[src/rtl/button_event_ctrl.sv]
// button_event_ctrl: debounces N push buttons on a slow tick, turns holds into
// PRESS/LONG/REPEAT/RELEASE events and queues them in a small valid/ready FIFO.
module button_event_ctrl #(
  parameter int N_BTN = 4,
  parameter int SAMPLE_DIV = 250000,
  parameter int LONG_TICKS = 100,
  parameter int REPEAT_TICKS = 20,
  parameter int FIFO_DEPTH = 4
) (
  input  logic             clk,
  input  logic             reset,
  input  logic [N_BTN-1:0] btn_raw,
  output logic             evt_valid,
  input  logic             evt_ready,
  output logic [2:0]       evt_btn,
  output logic [1:0]       evt_type,
  output logic [N_BTN-1:0] btn_level,
  output logic             overflow
);
  localparam int CW = $clog2(SAMPLE_DIV);
  localparam int HMAX = LONG_TICKS > REPEAT_TICKS ? LONG_TICKS : REPEAT_TICKS;
  localparam int HW = $clog2(HMAX + 1);
  localparam int AW = $clog2(FIFO_DEPTH);
  localparam int NW = AW + 1;
  localparam logic [1:0] PRESS = 2'd0, LONG = 2'd1, REPEAT = 2'd2, RELEASE = 2'd3;
  typedef enum logic [1:0] {IDLE, PRESSED, HELD} state_e;

  logic [N_BTN-1:0] s1_q, s1_d, s2_q, s2_d, level_q, level_d, pend_q, pend_d;
  logic [CW-1:0] cnt_q, cnt_d;
  logic adv_q, adv_d, ovf_q, ovf_d;
  logic [N_BTN-1:0][3:0] win_q, win_d;
  logic [N_BTN-1:0][HW-1:0] hold_q, hold_d;
  logic [N_BTN-1:0][1:0] ptype_q, ptype_d;
  state_e state_q [N_BTN];
  state_e state_d [N_BTN];
  logic [FIFO_DEPTH-1:0][4:0] mem_q, mem_d;
  logic [AW-1:0] wp_q, wp_d, rp_q, rp_d;
  logic [NW-1:0] fcnt_q, fcnt_d;
  logic tick, push, pop, accept;
  logic [2:0] sel;
  logic [1:0] sel_type;
  logic [HW-1:0] hold_inc;
  logic [N_BTN-1:0] raise;
  logic [N_BTN-1:0][1:0] rtype;

  assign evt_valid = fcnt_q != '0;
  assign evt_btn   = evt_valid ? mem_q[rp_q][4:2] : 3'd0;
  assign evt_type  = evt_valid ? mem_q[rp_q][1:0] : 2'd0;
  assign btn_level = level_q;
  assign overflow  = ovf_q;

  always_comb begin
    tick = cnt_q == CW'(SAMPLE_DIV - 1);
    cnt_d = tick ? '0 : cnt_q + 1'b1;
    adv_d = tick;
    s1_d = btn_raw;
    s2_d = s1_q;
    win_d = win_q;
    level_d = level_q;
    hold_d = hold_q;
    state_d = state_q;
    pend_d = pend_q;
    ptype_d = ptype_q;
    ovf_d = ovf_q;
    mem_d = mem_q;
    wp_d = wp_q;
    rp_d = rp_q;
    raise = '0;
    rtype = '0;
    hold_inc = '0;
    // FSMs step on the clk after the tick, when the freshly shifted window is visible
    for (int i = 0; i < N_BTN; i++) begin
      win_d[i] = tick ? {s2_q[i], win_q[i][3:1]} : win_q[i];
      hold_inc = hold_q[i] + 1'b1;
      if (adv_q && !level_q[i] && win_q[i] == 4'hf) begin
        level_d[i] = 1'b1;
        state_d[i] = PRESSED;
        hold_d[i] = '0;
        raise[i] = 1'b1;
        rtype[i] = PRESS;
      end else if (adv_q && level_q[i] && win_q[i] == 4'h0) begin
        level_d[i] = 1'b0;
        state_d[i] = IDLE;
        raise[i] = 1'b1;
        rtype[i] = RELEASE;
      end else if (adv_q && state_q[i] != IDLE) begin
        hold_d[i] = hold_inc;
        if (state_q[i] == PRESSED && hold_inc == HW'(LONG_TICKS)) begin
          state_d[i] = HELD;
          hold_d[i] = '0;
          raise[i] = 1'b1;
          rtype[i] = LONG;
        end else if (state_q[i] == HELD && hold_inc == HW'(REPEAT_TICKS)) begin
          hold_d[i] = '0;
          raise[i] = 1'b1;
          rtype[i] = REPEAT;
        end
      end
    end
    push = 1'b0;
    sel = '0;
    sel_type = '0;
    for (int i = N_BTN - 1; i >= 0; i--) begin
      if (pend_q[i]) begin
        push = 1'b1;
        sel = 3'(i);
        sel_type = ptype_q[i];
      end
    end
    pop = evt_valid & evt_ready;
    accept = push && (fcnt_q != NW'(FIFO_DEPTH) || pop);
    // a pending entry being pushed this clk is not counted as overwritten
    for (int i = 0; i < N_BTN; i++) begin
      if (push && sel == 3'(i)) pend_d[i] = 1'b0;
      if (raise[i]) begin
        if (pend_d[i]) ovf_d = 1'b1;
        pend_d[i] = 1'b1;
        ptype_d[i] = rtype[i];
      end
    end
    if (push && !accept) ovf_d = 1'b1;
    if (accept) begin
      mem_d[wp_q] = {sel, sel_type};
      wp_d = wp_q + 1'b1;
    end
    if (pop) rp_d = rp_q + 1'b1;
    fcnt_d = fcnt_q + NW'(accept) - NW'(pop);
  end

  always_ff @(posedge clk or negedge reset) begin
    if (!reset) begin
      s1_q <= '0;
      s2_q <= '0;
      cnt_q <= '0;
      adv_q <= 1'b0;
      win_q <= '0;
      level_q <= '0;
      hold_q <= '0;
      state_q <= '{default: IDLE};
      pend_q <= '0;
      ptype_q <= '0;
      ovf_q <= 1'b0;
      mem_q <= '0;
      wp_q <= '0;
      rp_q <= '0;
      fcnt_q <= '0;
    end else begin
      s1_q <= s1_d;
      s2_q <= s2_d;
      cnt_q <= cnt_d;
      adv_q <= adv_d;
      win_q <= win_d;
      level_q <= level_d;
      hold_q <= hold_d;
      state_q <= state_d;
      pend_q <= pend_d;
      ptype_q <= ptype_d;
      ovf_q <= ovf_d;
      mem_q <= mem_d;
      wp_q <= wp_d;
      rp_q <= rp_d;
      fcnt_q <= fcnt_d;
    end
  end
endmodule

[config.mk]
export PLATFORM = asap7
export DESIGN_NAME = button_event_ctrl
export DESIGN_NICKNAME = d
export VERILOG_FILES = /design/src/rtl/button_event_ctrl.sv
export SDC_FILE = /design/constraint.sdc
export NUM_CORES = 1
export LEC_CHECK = 0
export BUFFER_PORTS_ARGS = -buffer_cell BUFx2_ASAP7_75t_R
export CAP_MARGIN = 10
export CORE_UTILIZATION = 55
export CORNER = TC
export DETAILED_ROUTE_END_ITERATION = 7
export PLACE_DENSITY = 0.74
export SLEW_MARGIN = 20
export SYNTH_ARGS = -nofsm -noshare
export SYNTH_HDL_FRONTEND = slang
export SYNTH_SLANG_ARGS = --single-unit
[constraint.sdc]
# times in ps, capacitances in fF
create_clock -name clk -period 480 [get_ports clk]
set_clock_uncertainty 5 [all_clocks]
set_input_delay 96 -clock clk [delete_from_list [all_inputs] [get_ports clk]]
set_output_delay 96 -clock clk [all_outputs]
set_load 1 [all_outputs]
Yosys cells after proc, flatten, opt, wreduce, memory -nomap -nowiden
Index checks and enable logic that the tools add are counted.
{"block": "word_totals", "inputBits": 7, "regBits": 123, "elab_cells": 271, "output_inout_bits": 11}
{"block": "classes", "muxes": 121, "magnitude_cmp": 3, "add_sub_neg": 9, "eq_ne": 29, "n_reduce_logical": 75, "bitwise_logic": 1}
{"operator": "$mux 7", "n": 20}
{"operator": "$mux 2", "n": 42}
{"operator": "$mux 1", "n": 49}
{"operator": "$logic_and 1x1->1", "n": 35}
{"operator": "$add 7x1->7 const B", "n": 4}
{"operator": "$eq 7x5->1 const B", "n": 4}
{"operator": "$eq 7x7->1 const B", "n": 4}
{"operator": "$reduce_bool 3->1", "n": 9}
{"operator": "$reduce_bool 2->1", "n": 12}
{"operator": "$bwmux 20", "n": 1}
{"operator": "$add 18x1->18 const B", "n": 1}
{"operator": "$eq 18x18->1 const B", "n": 1}
{"operator": "$mux 18", "n": 1}
{"operator": "$eq 4x4->1 const B", "n": 4}
{"operator": "$logic_not 4->1", "n": 4}
{"operator": "$reduce_and 2->1", "n": 8}
{"operator": "$mux 3", "n": 4}
{"operator": "$bmux 5 s2", "n": 1}
{"operator": "$demux 5 s2", "n": 1}
{"operator": "$mux 5", "n": 2}
{"operator": "$eq 2x1->1 const B", "n": 4}
{"operator": "$eq 2x2->1 const B", "n": 4}
{"operator": "$ne 2x2->1 const B", "n": 4}
{"operator": "$eq 3x2->1 const B", "n": 2}
{"operator": "other kinds (11)", "n": 17}

Depth between registers and ports, before layout
Gate-level depths: netlist of run 1.
{"block": "logic_depth", "word_depth": 16, "mapped_depth": 8, "ltp_nobuf": 7}

Least setup slack after synthesis of run 1
OpenSTA, ideal clock, no wires.
{"block": "synth_timing", "kind": "register to register", "from": "reg cnt_q[0]", "to": "reg cnt_q[15]", "required_time_ps": 456.2, "setup_ps": 18.8, "stages_incl_launch_ff": 6, "period_less_slack_ps": 328.4, "n_path_buf": 0, "arrival_time_ps": 304.6, "setup_slack_ps": 151.6, "path_cell_list": "DFFASRHQNx1 > OR5x1 > OR5x1 > OR4x1 > XOR2x2 > AND2x2"}
{"block": "synth_via", "elab_chain_cells": 2, "elab_cells_between_ends": 3, "classes_between": "add/sub (1); eq/ne (1); mux (1)"}
{"element": "from (decl)", "line_no": "29", "text": "logic [CW-1:0] cnt_q, cnt_d;"}
{"element": "from (signal assigned)", "line_no": "150", "text": "cnt_q <= cnt_d;"}
{"element": "$add 18x1->18 or $eq 18x18->1 (tied branches)", "line_no": "54, 53"}
{"element": "$mux 18 (*)", "line_no": "54", "text": "cnt_d = tick ? '0 : cnt_q + 1'b1;"}
{"element": "net cnt_d[15]", "line_no": "29"}
Mark *: on every way through the listed nets, which the timed path passes. The rest lies on a longest branch.
A chain may end at the register's enable or synchronous reset.

Worst setup path after layout of run 1
{"block": "layout_timing", "from": "reg rp_q[0]", "to": "out evt_btn[0]"}
{"block": "layout_via", "elab_chain_cells": 3}
{"element": "from (decl)", "line_no": "37", "text": "logic [AW-1:0] wp_q, wp_d, rp_q, rp_d;"}
{"element": "from (signal assigned)", "line_no": "161", "text": "rp_q <= rp_d;"}
{"element": "$bmux 5 s2", "line_no": "47", "text": "assign evt_btn = evt_valid ? mem_q[rp_q][4:2] : 3'd0;"}
{"element": "$mux 5"}
{"element": "$mux 3", "line_no": "47"}
{"element": "to (decl)", "line_no": "15", "text": "output logic [2:0] evt_btn,"}
Every way passes these cells. The select of a mux whose other input is x is not followed.

==> results of run 1 <==
-- cell usage after synthesis, drive strengths merged (10+ instances only) --
| library cell | n | area, um2 |
|---|---|---|
| DFFASRHQN | 119 | 45.1 |
| INV | 72 | 3.15 |
| NAND2 | 42 | 3.67 |
| AO21 | 37 | 3.24 |
| OA21 | 35 | 3.57 |
| NOR2 | 33 | 2.89 |
| AND2 | 30 | 2.62 |
| BUF | 28 | 2.23 |
| OAI21 | 28 | 3.27 |
| AND3 | 23 | 2.01 |
| OR3 | 23 | 2.01 |
| OA211 | 21 | 2.45 |
| OR2 | 21 | 1.84 |
| AOI21 | 19 | 2.22 |
| OR4 | 19 | 1.94 |
| AND5 | 15 | 1.75 |
| XNOR2 | 13 | 2.08 |
| XOR2 | 10 | 1.60 |
-- placed cells by master (no fill, tap or decap), types with 3 or more instances in the layout --
cell,count
DFFASRHQNx1,119
AND2x2,30
AO21x1,37
OA21x2,35
AOI211x1,3
OAI21x1,28
BUFx2,17
NOR2x1,33
INVx1,72
AND4x1,9
OR3x1,23
AND3x1,23
BUFx10,19
NAND3x1,5
INVx3,5
NAND2x1,42
OR2x2,21
XOR2x2,10
OR5x1,9
TIEHIx1,119
AND5x1,15
OAI22x1,4
OR4x1,19
OA31x2,6
OA211x2,21
BUFx8,5
AOI21x1,19
XNOR2x2,13
-- power groups by stage --
stage,clock network [mW],logic (mW),registers [mW]
finish,0.330,0.0140,0.174
global route,0.345,0.0154,0.174
CTS,0.334,0.0138,0.174
detailed placement,0,0.0138,0.178
global placement,0,0.0137,0.178
floorplan,0,0.00699,0.178
-- final timing paths --
path	slack, ps	cells after the start	end	from
min in group asynchronous	13	1	hold_q[1]	reset
worst min register to register	38	1	s2_q[3]	s1_q[3]
worst max register to register	130	5	cnt_q[15]	cnt_q[0]
worst max-delay path	75	4	evt_btn[0]	rp_q[0]
worst min-delay path	9	1	s1_q[3]	btn_raw[3]
max in group asynchronous	333	2	cnt_q[3]	reset
-- worst register-to-register path, delay by kind of cell, from the launching register on --
kind	cells	stage delay [ps]
XOR/XNOR	1	39
flip-flops	1	79
AND/OR/NAND/NOR	4	207
-- cell type report --
type	count	area share, %
timing repair buffer	18	1.32
clock inverter	5	0.340
inverter	72	2.94
tap	96	2.61
clock buffer	27	4.66
sequential	119	42.1
tie	120	4.90
multi-input combinational	416	41.2
-- sequential cells by signal, summed over array words and instances, names as in the netlist --
signal,flops
adv_q,1
btn_level,4
cnt_q,18
fcnt_q,3
hold_q,28
mem_q,16
overflow,1
pend_q,4
ptype_q,8
rp_q,2
s1_q,4
s2_q,4
state_q,8
win_q,16
wp_q,2
-- per-stage QoR --
stage               instances  utilization, %  setup WS [ps]
global route              873            63.3           62.8
floorplan                 755               -            152
CTS                       873            63.3           73.0
detailed placement        841            60.1            137
finish                    873            63.3           75.4
global placement          841            60.1            142
-- cells by family after synthesis --
group	synth area share (%)
adders and majority gates	0.216
DFF	47.6
other	0.0924
xor gates and xnor gates	3.89
buffers and inverters	5.68
AOI/OAI and AO/OA	19.4
and+or+nand+nor	23.0
-- layer usage --
layer	up-vias	global-route usage (%)	wire, um
M7	-	0	0
M6	0	0	0
M5	0	2.71	30
M4	29	2.27	109
M3	309	17.8	819
M2	3475	18.9	567
M1	2341	-	-
==> impl_summary.md, run 1 <==
Layout
The final design area excluding fillers is around 110 um2. The sequential cell area in the final layout is around 45 um2. Relative to the synthesized area, the layout overhead comes to 13.2%. The share of cells above drive strength 1 is 24.3%. The net count of the finished layout is between 700 and 800. The area occupied by multi-input gates is about 44 um2.

The repair_antennas step left the layout with diodes totalling 0. The filler cells instantiated in the layout total 888.

Logic synthesis
The sequential-to-total area share from yosys stat is between 40% and 50%. The cell area after synthesis is about 95 um2. The post-synthesis async set-or-reset flop share is 100%.

The cell count after synthesis is ~640. The Yosys warning count is 1. The average instance in the mapped netlist occupies around 0.15 um2. Synthesis instantiated 36 different standard cells from the library.

The count of state elements after synthesis is roughly 120. The most used flip-flop cell after synthesis is DFFASRHQNx1.

Timing
The worst path needs 405 ps of the cycle, external delays included. Setup repair after global routing left no endpoint under its margin. The number of endpoints with negative hold slack in the final report is 0. The number of max-slew violations in the final report came to 0. The maximum operating frequency is 2470 MHz. On the final layout, the worst hold slack is 9.47 ps.

The part of the cycle the worst path needs is 84.3%. The worst pin sits at a relative slew slack of 44.6%. For the pin with the worst max-slew slack, the measured transition is 177 ps. Setup violations remaining at the end of the flow were counted as 0. For the final routed database, the setup TNS stands at 0 ps.

Die
The die width is 15.1 um. The total area inside the core boundary comes to 169 um2. For this configuration, the core starts out at a cell density of 55.9%. Pin placement for this block handled 18 I/O pins. The die covers between 200 and 250 um2. The die is 15.1 um tall.

The number of core rows is 48.

Placement
The placer congestion estimate is around 0.56. The instance area after placement is between 100 and 150 um2. The number of port buffers is 16. The placed wire-length estimate after detailed placement is 1.12 mm.

Worst setup path
The number of buffers and inverters on the critical path is 1. The family of cells with the greatest summed delay on the critical path is flip-flops. STA classifies the critical path startpoint as a flip-flop.

The endpoint arrival time on the critical path is a little over 300 ps. Along the worst path, the maximum fanout reaches 17. The required time at the worst-slack endpoint is between 300 and 400 ps. STA classifies the critical path endpoint as a primary output. The critical path goes through NAND2x1 > OA211x2 > OA21x2 > BUFx2.

The critical path is of the flip-flop to primary output type. The largest individual stage delay along the critical path comes from the cell DFFASRHQNx1. The maximum cell stage delay along the critical path is roughly 110 ps.

Clock tree
The number of buffers inserted by post-CTS setup repair is 0. The clock net sink count is about 120. Gates resized during post-CTS repair numbered 0.

TritonCTS built the clock tree. After clock tree synthesis, the clock-pin slew on the worst setup and hold paths is 14 ps. The number of H-tree levels is 4.

The root buffer cell chosen for the clock tree is BUFx4. The number of CTS-inserted buffers is 17. The worst-case clock buffer depth is 2. The latest clock arrival within the worst-skew pair is between 80 and 90 ps. The number of hold buffers added after CTS was 0.

Route
The final wirelength is about 1.5 mm. After detailed routing, the number of vias per cell comes to ~7.0. The remaining routing DRC violations is 0. For this block, the via count after detailed routing is ~6,200. The count of nets left with antenna violations once routing finished came out at 0. The average wire per cell in the routed design is between 1.5 and 2 um. The first TritonRoute pass finished after 4 iterations.

The violation count after the first detailed-route iteration is 205.

Global route
The largest net degree at the start of global routing is between 90 and 100. The via count of the first global-routing pass came to 5,735. Across every metal layer, demand over resource in global routing totals 8.53%. The first global-routing pass estimated 2.58 mm of wire.

Global routing finished with a remaining overflow of 0.

Power
The clock network fraction of design power is a little under two thirds. IR analysis of the VDD net gives a maximum drop of between 2 and 2.5 mV. The power per standard cell area is about 4800 nW/um2. The register share of total power is between 30% and 40%. The standby leakage power is 84.2 nW.

The total power after layout is a little over 0.5 mW. The switching power as a share of total power is approximately 25%. The switching power total is approximately 0.13 mW. The internal portion of the total power is a little under 0.4 mW. The part of the total power dissipated in combinational logic is under 10%.

Flow run
The number of max-cap violations is 0.

Status
The run finished with clean final reports.

Worst hold path
The type of the worst min-delay path is input port to flip-flop.
(Power assumes the default switching activity.)
==> run 2, diff against run 1 <==
==> constraint.sdc (replaced) <==
# times in ps, capacitances in fF
create_clock -name clk -period 402 [get_ports clk]
set_clock_uncertainty 5 [all_clocks]
set_input_delay 80.4 -clock clk [delete_from_list [all_inputs] [get_ports clk]]
set_output_delay 80.4 -clock clk [all_outputs]
set_load 1 [all_outputs]
==> impl_summary.md, run 2 (synthesis gave the netlist of run 1 again) <==
Die
The starting utilization of the core area was 55.9% (unchanged). The die width is 15.1 um (unchanged). The floorplan core area was 169 um2 (unchanged). The number of core rows came to 48 (unchanged).

The area enclosed by the die boundary is 229 um2 (unchanged). The height of the chip is 15.1 um (unchanged). The number of ports placed on the die boundary is 18 (unchanged).

Placement
The pre-CTS setup slack is 59.7 ps (was 137 ps). The number of port buffers came to 16 (unchanged). The instance area after placement was 102 um2 (about the same). The placer congestion estimate is 0.578 (was 0.556). The placed wire-length estimate after detailed placement is 1.10 mm (was 1.12 mm).

Timing
The maximum operating frequency is 2810 MHz. The final number of setup-violating endpoints was 0 (unchanged). The shortest clock period the worst path allows after layout is about 360 ps. The sum of negative setup slack is 0 ps (unchanged). The number of max-slew violations in the final report is 0 (unchanged). The headroom to the max-slew limit came to 53.5% (was 44.6%). The number of endpoints with negative hold slack in the final report is 0 (unchanged). The part of the cycle the worst path needs is between 80% and 90%. The worst path setup slack after routing is 46.3 ps (was 75.4 ps).

RSZ-0062 raised after global routing: no (unchanged). The actual transition at the worst max-transition pin is 149 ps (was 177 ps).

Layout
The largest register by flop count is hold_q (unchanged). The number of flip-flops under the largest register name is 28 (unchanged). The antenna diode count was 0 (unchanged). Largest regs: hold_q x28, cnt_q x18 (unchanged).

The layout overhead on the synthesized area is 13.7% (was 13.2%). The share of cells above drive strength 1 is 25.0% (was 24.3%). The net total in the final layout is 780 (was 772). Commonest cells after routing, fill and taps aside: 119 x DFFASRHQNx1, 119 x TIEHIx1, 72 x INVx1 (unchanged). The final design area excluding fillers is 108 um2 (was 107 um2).

Route
The number of iterations in the first detailed-routing pass is 4 (unchanged). The remaining routing DRC violations is 0 (unchanged). The final wirelength is 1.51 mm (was 1.53 mm).

The per-cell via count in the routed design was 6.99 (was 7.05). The total via count in the routed design is 6,155 (was 6,154). The average wire per cell in the routed design is 1.71 um (was 1.75 um). The violation count after the first detailed-route iteration is 109 (was 205). The number of antenna-violating nets in the routed design came to 0 (unchanged).

Flow run
The number of max-cap violations is 0 (unchanged).

Global route
The overall fraction of global-route tracks in use is 8.41% (was 8.53%). The global-route wire length before repair was 2.55 mm (was 2.58 mm). The largest net degree at the start of global routing is 58 (was 94). The via count of the first global-routing pass came to 5,712 (was 5,735). The overflow left after global routing came to 0 (unchanged).

Clock tree
The worst-case clock buffer depth is 2 (unchanged). The latest clock arrival within the worst-skew pair came to 83 ps (about the same). The number of CTS-inserted buffers is 17 (unchanged). The clock net sink count was 119 (unchanged). The clock-pin slew reported for the worst setup and hold paths after clock tree synthesis is 15 ps (was 14 ps). The clock tree from TritonCTS is done (unchanged). The number of H-tree levels is 4 (unchanged).

The post-cts sizing count is 0 (unchanged). The cell at the root of the clock tree is BUFx4 (unchanged).

Status
Run status: completed (unchanged).

Power
The peak ir drop on the vdd network is 2.50 mV (was 2.16 mV). The power per standard cell area is 5540 nW/um2 (was 4830 nW/um2). The standby leakage power is 84.9 nW (was 84.2 nW).

Worst setup path
The largest fanout on the critical path is 8 (was 17). The required time at the worst-slack endpoint was 317 ps (was 379 ps). The endpoint arrival time on the critical path is 270 ps (was 304 ps).

The critical path launch point type is a flip-flop (unchanged). The path type of the worst setup path is flip-flop to primary output (unchanged). The sort of element at the end of the critical path is a primary output (unchanged).

Worst hold path
The type of the worst min-delay path is input port to async pin (was input port to flip-flop).
run 2: cell count changes in the layout (fill, tap and decap cells not counted):
cell,delta
INVx5,+4
INVx3,-3
CKINVDCx5p33,+1
BUFx8,-5
INVx6,+1
BUFx3,+3
INVx4,+4
BUFx2,+2
run 2: power breakdown:
| group | switching [mW] | internal (mW) | leakage (nW) | total, mW |
|---|---|---|---|---|
| clock network | 0.162 | 0.210 | 7.01 | 0.372 |
| logic | 0.0156 | 0.00217 | 60.0 | 0.0178 |
| registers | 0.000447 | 0.207 | 17.8 | 0.207 |
| total | 0.178 | 0.419 | 84.9 | 0.597 |
run 2: path summary, 6_finish.rpt:
check                           start     endpoint  slack [ps]  cells after the start
hold reg to reg               s1_q[0]      s2_q[0]          41                      1
hold / removal                  reset    hold_q[1]           5                      1
setup reg to reg             cnt_q[0]    cnt_q[15]          53                      5
min in group clk           btn_raw[2]      s1_q[2]           9                      2
setup / recovery            fcnt_q[1]  evt_type[0]          46                      4
max in group asynchronous       reset   hold_q[27]         270                      2
run 2: per-stage QoR:
step                total power [mW]  util (%)  cells  hold slack (ps)
floorplan                      0.221         -    755             41.6
global placement               0.229      60.3    844             41.7
detailed placement             0.229      60.3    844             42.0
CTS                            0.601      63.5    879             6.70
global route                   0.614      63.6    880             3.19
finish                         0.597      63.6    880             5.39
run 2: worst max-delay path: stages, from the launching register on:
cell,delay (ps)
DFFASRHQNx1,68
AND2x2,35
NAND2x1,35
OA21x2,31
BUFx2,18
run 2: layout make-up:
class	count	area [um2]
Tie cell	120	5.25
Clock inverter	12	1.34
Inverter	72	3.15
Timing Repair Buffer	26	2.17
Clock buffer	19	3.78
Sequential cell	119	45.1
Multi-Input combinational cell	416	44.1
Fill cell	862	61.6
Tap cell	96	2.80
run 2: what timing repair did:
action	4_1_cts	5_1_grt
hold buffers	4	0
endpoints found under the setup margin	0	3
hold endpoints to repair	4	0
setup buffers	0	1
run 2: layer usage:
metal / vias to the layer above / wire [um] / share of wire (%) / global-route usage (%)
M6: 0 / 0 / 0 / 0
M7: - / 0 / 0 / 0
M4: 27 / 94 / 6.2 / 2.08
M3: 242 / 833 / 55 / 18.3
M1: 2356 / - / - / -
M5: 0 / 24 / 1.6 / 2.45
M2: 3530 / 554 / 37 / 18.1
==> run 3, diff against run 2 <==
--- a/config.mk
+++ b/config.mk
@@ -11,6 +11,7 @@
 export CORNER = TC
 export DETAILED_ROUTE_END_ITERATION = 7
 export PLACE_DENSITY = 0.74
+export RECOVER_POWER = 25
 export SLEW_MARGIN = 20
 export SYNTH_ARGS = -nofsm -noshare
 export SYNTH_HDL_FRONTEND = slang
==> impl_summary.md, run 3 (synthesis gave the netlist of run 1 again) <==
Layout
The net total in the final layout is 780 (unchanged). Commonest cells after routing, fill and taps aside: 119 x DFFASRHQNx1, 119 x TIEHIx1, 72 x INVx1 (unchanged). The number of flip-flops under the largest register name is 28 (unchanged). The layout overhead on the synthesized area is 13.6% (was 13.7%). The final design area excluding fillers is 108 um2 (about the same).

The antenna diode count is 0 (unchanged). The area occupied by multi-input gates is 44.1 um2 (unchanged). Largest regs: hold_q x28, cnt_q x18 (unchanged). The largest register by flop count is hold_q (unchanged).

The fill cell instance count of the final layout is 864 (was 862). The sequential cell area in the final layout is 45.1 um2 (unchanged). The share of cells above drive strength 1 came to 25.0% (unchanged).

Worst setup path
The family of cells with the greatest summed delay on the critical path is simple AND/OR/NAND/NOR gates (unchanged). The required time at the worst-slack endpoint is 317 ps (about the same). The number of buffers and inverters on the critical path is 1 (unchanged). The maximum cell stage delay along the critical path is 68 ps (about the same). The endpoint arrival time on the critical path is 270 ps (about the same). The critical path launch point type is a flip-flop (unchanged). Worst path cell trace: AND2x2 > NAND2x1 > OA21x2 > BUFx2 (unchanged).

The sort of element at the end of the critical path is a primary output (unchanged). The critical path's slowest cell is DFFASRHQNx1 (unchanged). The path type of the worst setup path was flip-flop to primary output (unchanged). The largest fanout on the critical path was 8 (unchanged).

Route
The per-cell via count in the routed design was 6.99 (about the same). The M2 wire length was 545 um (was 554 um). The M4 layer wire length in the routed design is 95 um (was 94 um).

The average wire per cell in the routed design is 1.71 um (about the same). The number of iterations in the first detailed-routing pass is 4 (unchanged). The final wirelength came to 1.50 mm (was 1.51 mm). The total via count in the routed design was 6,153 (was 6,155). The number of antenna-violating nets in the routed design came to 0 (unchanged). The violation count after the first detailed-route iteration came to 109 (unchanged). The remaining routing DRC violations came to 0 (unchanged). The total length of routed M3 wires came to 836 um (was 833 um).

Die
The area enclosed by the die boundary is 229 um2 (unchanged). The die width is 15.1 um (unchanged). The number of ports placed on the die boundary was 18 (unchanged). The floorplan core area is 169 um2 (unchanged). The starting utilization of the core area is 55.9% (unchanged). The height of the chip came to 15.1 um (unchanged).

The number of core rows is 48 (unchanged).

Timing
The sum of negative setup slack is 0 ps (unchanged). The maximum operating frequency was 2810 MHz (about the same). The shortest clock period the worst path allows after layout is 356 ps (about the same). The actual transition at the worst max-transition pin is 246 ps (was 149 ps). The headroom to the max-slew limit is 23.1% (was 53.5%).

The number of max-slew violations in the final report is 0 (unchanged). RSZ-0062 raised after global routing: no (unchanged). The number of endpoints with negative hold slack in the final report came to 0 (unchanged). The final number of setup-violating endpoints is 0 (unchanged).

The part of the cycle the worst path needs is 88.5% (about the same).

Clock tree
The clock net sink count was 119 (unchanged). The number of H-tree levels is 4 (unchanged). The worst-case clock buffer depth is 2 (unchanged).

The clock-pin slew reported for the worst setup and hold paths after clock tree synthesis is 15 ps (about the same). The latest clock arrival within the worst-skew pair was 84 ps (was 83 ps). The cell at the root of the clock tree is BUFx4 (unchanged). The post-cts sizing count is 0 (unchanged). The number of CTS-inserted buffers is 17 (unchanged).

The clock tree from TritonCTS is done (unchanged).

Power
The power per standard cell area is 5540 nW/um2 (about the same). The part of the total power dissipated in combinational logic came to 2.9% (was 3.0%). The clock network fraction of design power is 62.3% (about the same). The register share of total power came to 34.8% (was 34.7%). The switching power as a share of total power is 29.7% (was 29.8%). The design internal power came to 0.419 mW (about the same). The switching power total is 0.177 mW (was 0.178 mW). The peak ir drop on the vdd network is 2.50 mV (about the same). The standby leakage power came to 84.5 nW (was 84.9 nW).

Flow run
The number of max-cap violations is 0 (unchanged).

Status
Run status: completed (unchanged).

Global route
The overflow left after global routing was 0 (unchanged). The overall fraction of global-route tracks in use is 8.41% (unchanged). The global-route wire length before repair is 2.55 mm (unchanged). The largest net degree at the start of global routing is 58 (unchanged).

The via count of the first global-routing pass was 5,712 (unchanged).

Placement
The number of port buffers is 16 (unchanged). The instance area after placement came to 102 um2 (unchanged). The placed wire-length estimate after detailed placement came to 1.10 mm (unchanged). The placer congestion estimate came to 0.578 (unchanged).

Worst hold path
The type of the worst min-delay path is input port to flip-flop (was input port to async pin).
## run 3: cell count changes in the layout (fill, tap and decap cells not counted)
cell	previous run	this run
BUFx2	19	22
BUFx3	5	3
BUFx10	19	18
## run 3: power by group through the flow
stage,registers (mW),logic (mW),clock network (mW)
2_1_floorplan,0.212,0.00833,0
3_3_place_gp,0.212,0.0168,0
3_5_place_dp,0.212,0.0169,0
4_1_cts,0.207,0.0175,0.376
5_1_grt,0.207,0.0189,0.387
6_report,0.207,0.0172,0.371
## run 3: layer usage
layer	vias to the layer above	track usage [%]	share of wire, %
M7	-	0	0
M3	259	18.3	56
M2	3512	18.1	36
M1	2356	-	-
M4	26	2.08	6.3
M5	0	2.45	1.6
M6	0	0	0
## run 3: what timing repair did
action,CTS,global route
endpoints found under the hold margin,4,0
endpoints found under the setup margin,0,3
setup buffers,0,1
hold buffers,4,0
## run 3: area by class of cell
cell class	count	area share, %
Sequential cell	119	41.9
Multi-Input combinational cell	416	41.0
Tap cell	96	2.60
Timing Repair Buffer	26	1.87
Clock buffer	19	3.51
Inverter	72	2.93
Clock inverter	12	1.25
Tie cell	120	4.88
## run 3: path summary, 6_finish.rpt
path	startpoint	endpoint	slack, ps	cells after the start
worst max-delay path	fcnt_q[1]	evt_type[0]	46	4
worst min-delay path	btn_raw[2]	s1_q[2]	9	2
worst max register to register	cnt_q[0]	cnt_q[15]	54	5
worst min register to register	s1_q[0]	s2_q[0]	41	1
max in group asynchronous	reset	s2_q[3]	183	2
min in group asynchronous	reset	hold_q[1]	20	1
## run 3: per-stage QoR
stage | cells | hold WS [ps] | total power [mW] | util (%) | worst slack (ps)
after floorplan | 755 | 41.6 | 0.221 | - | 73.6
after global placement | 844 | 41.7 | 0.229 | 60.3 | 64.2
after detailed placement | 844 | 42.0 | 0.229 | 60.3 | 59.7
after CTS | 879 | 6.70 | 0.601 | 63.5 | 12.9
after global routing | 880 | 3.19 | 0.613 | 63.5 | 35.2
final | 880 | 9.10 | 0.596 | 63.5 | 46.4
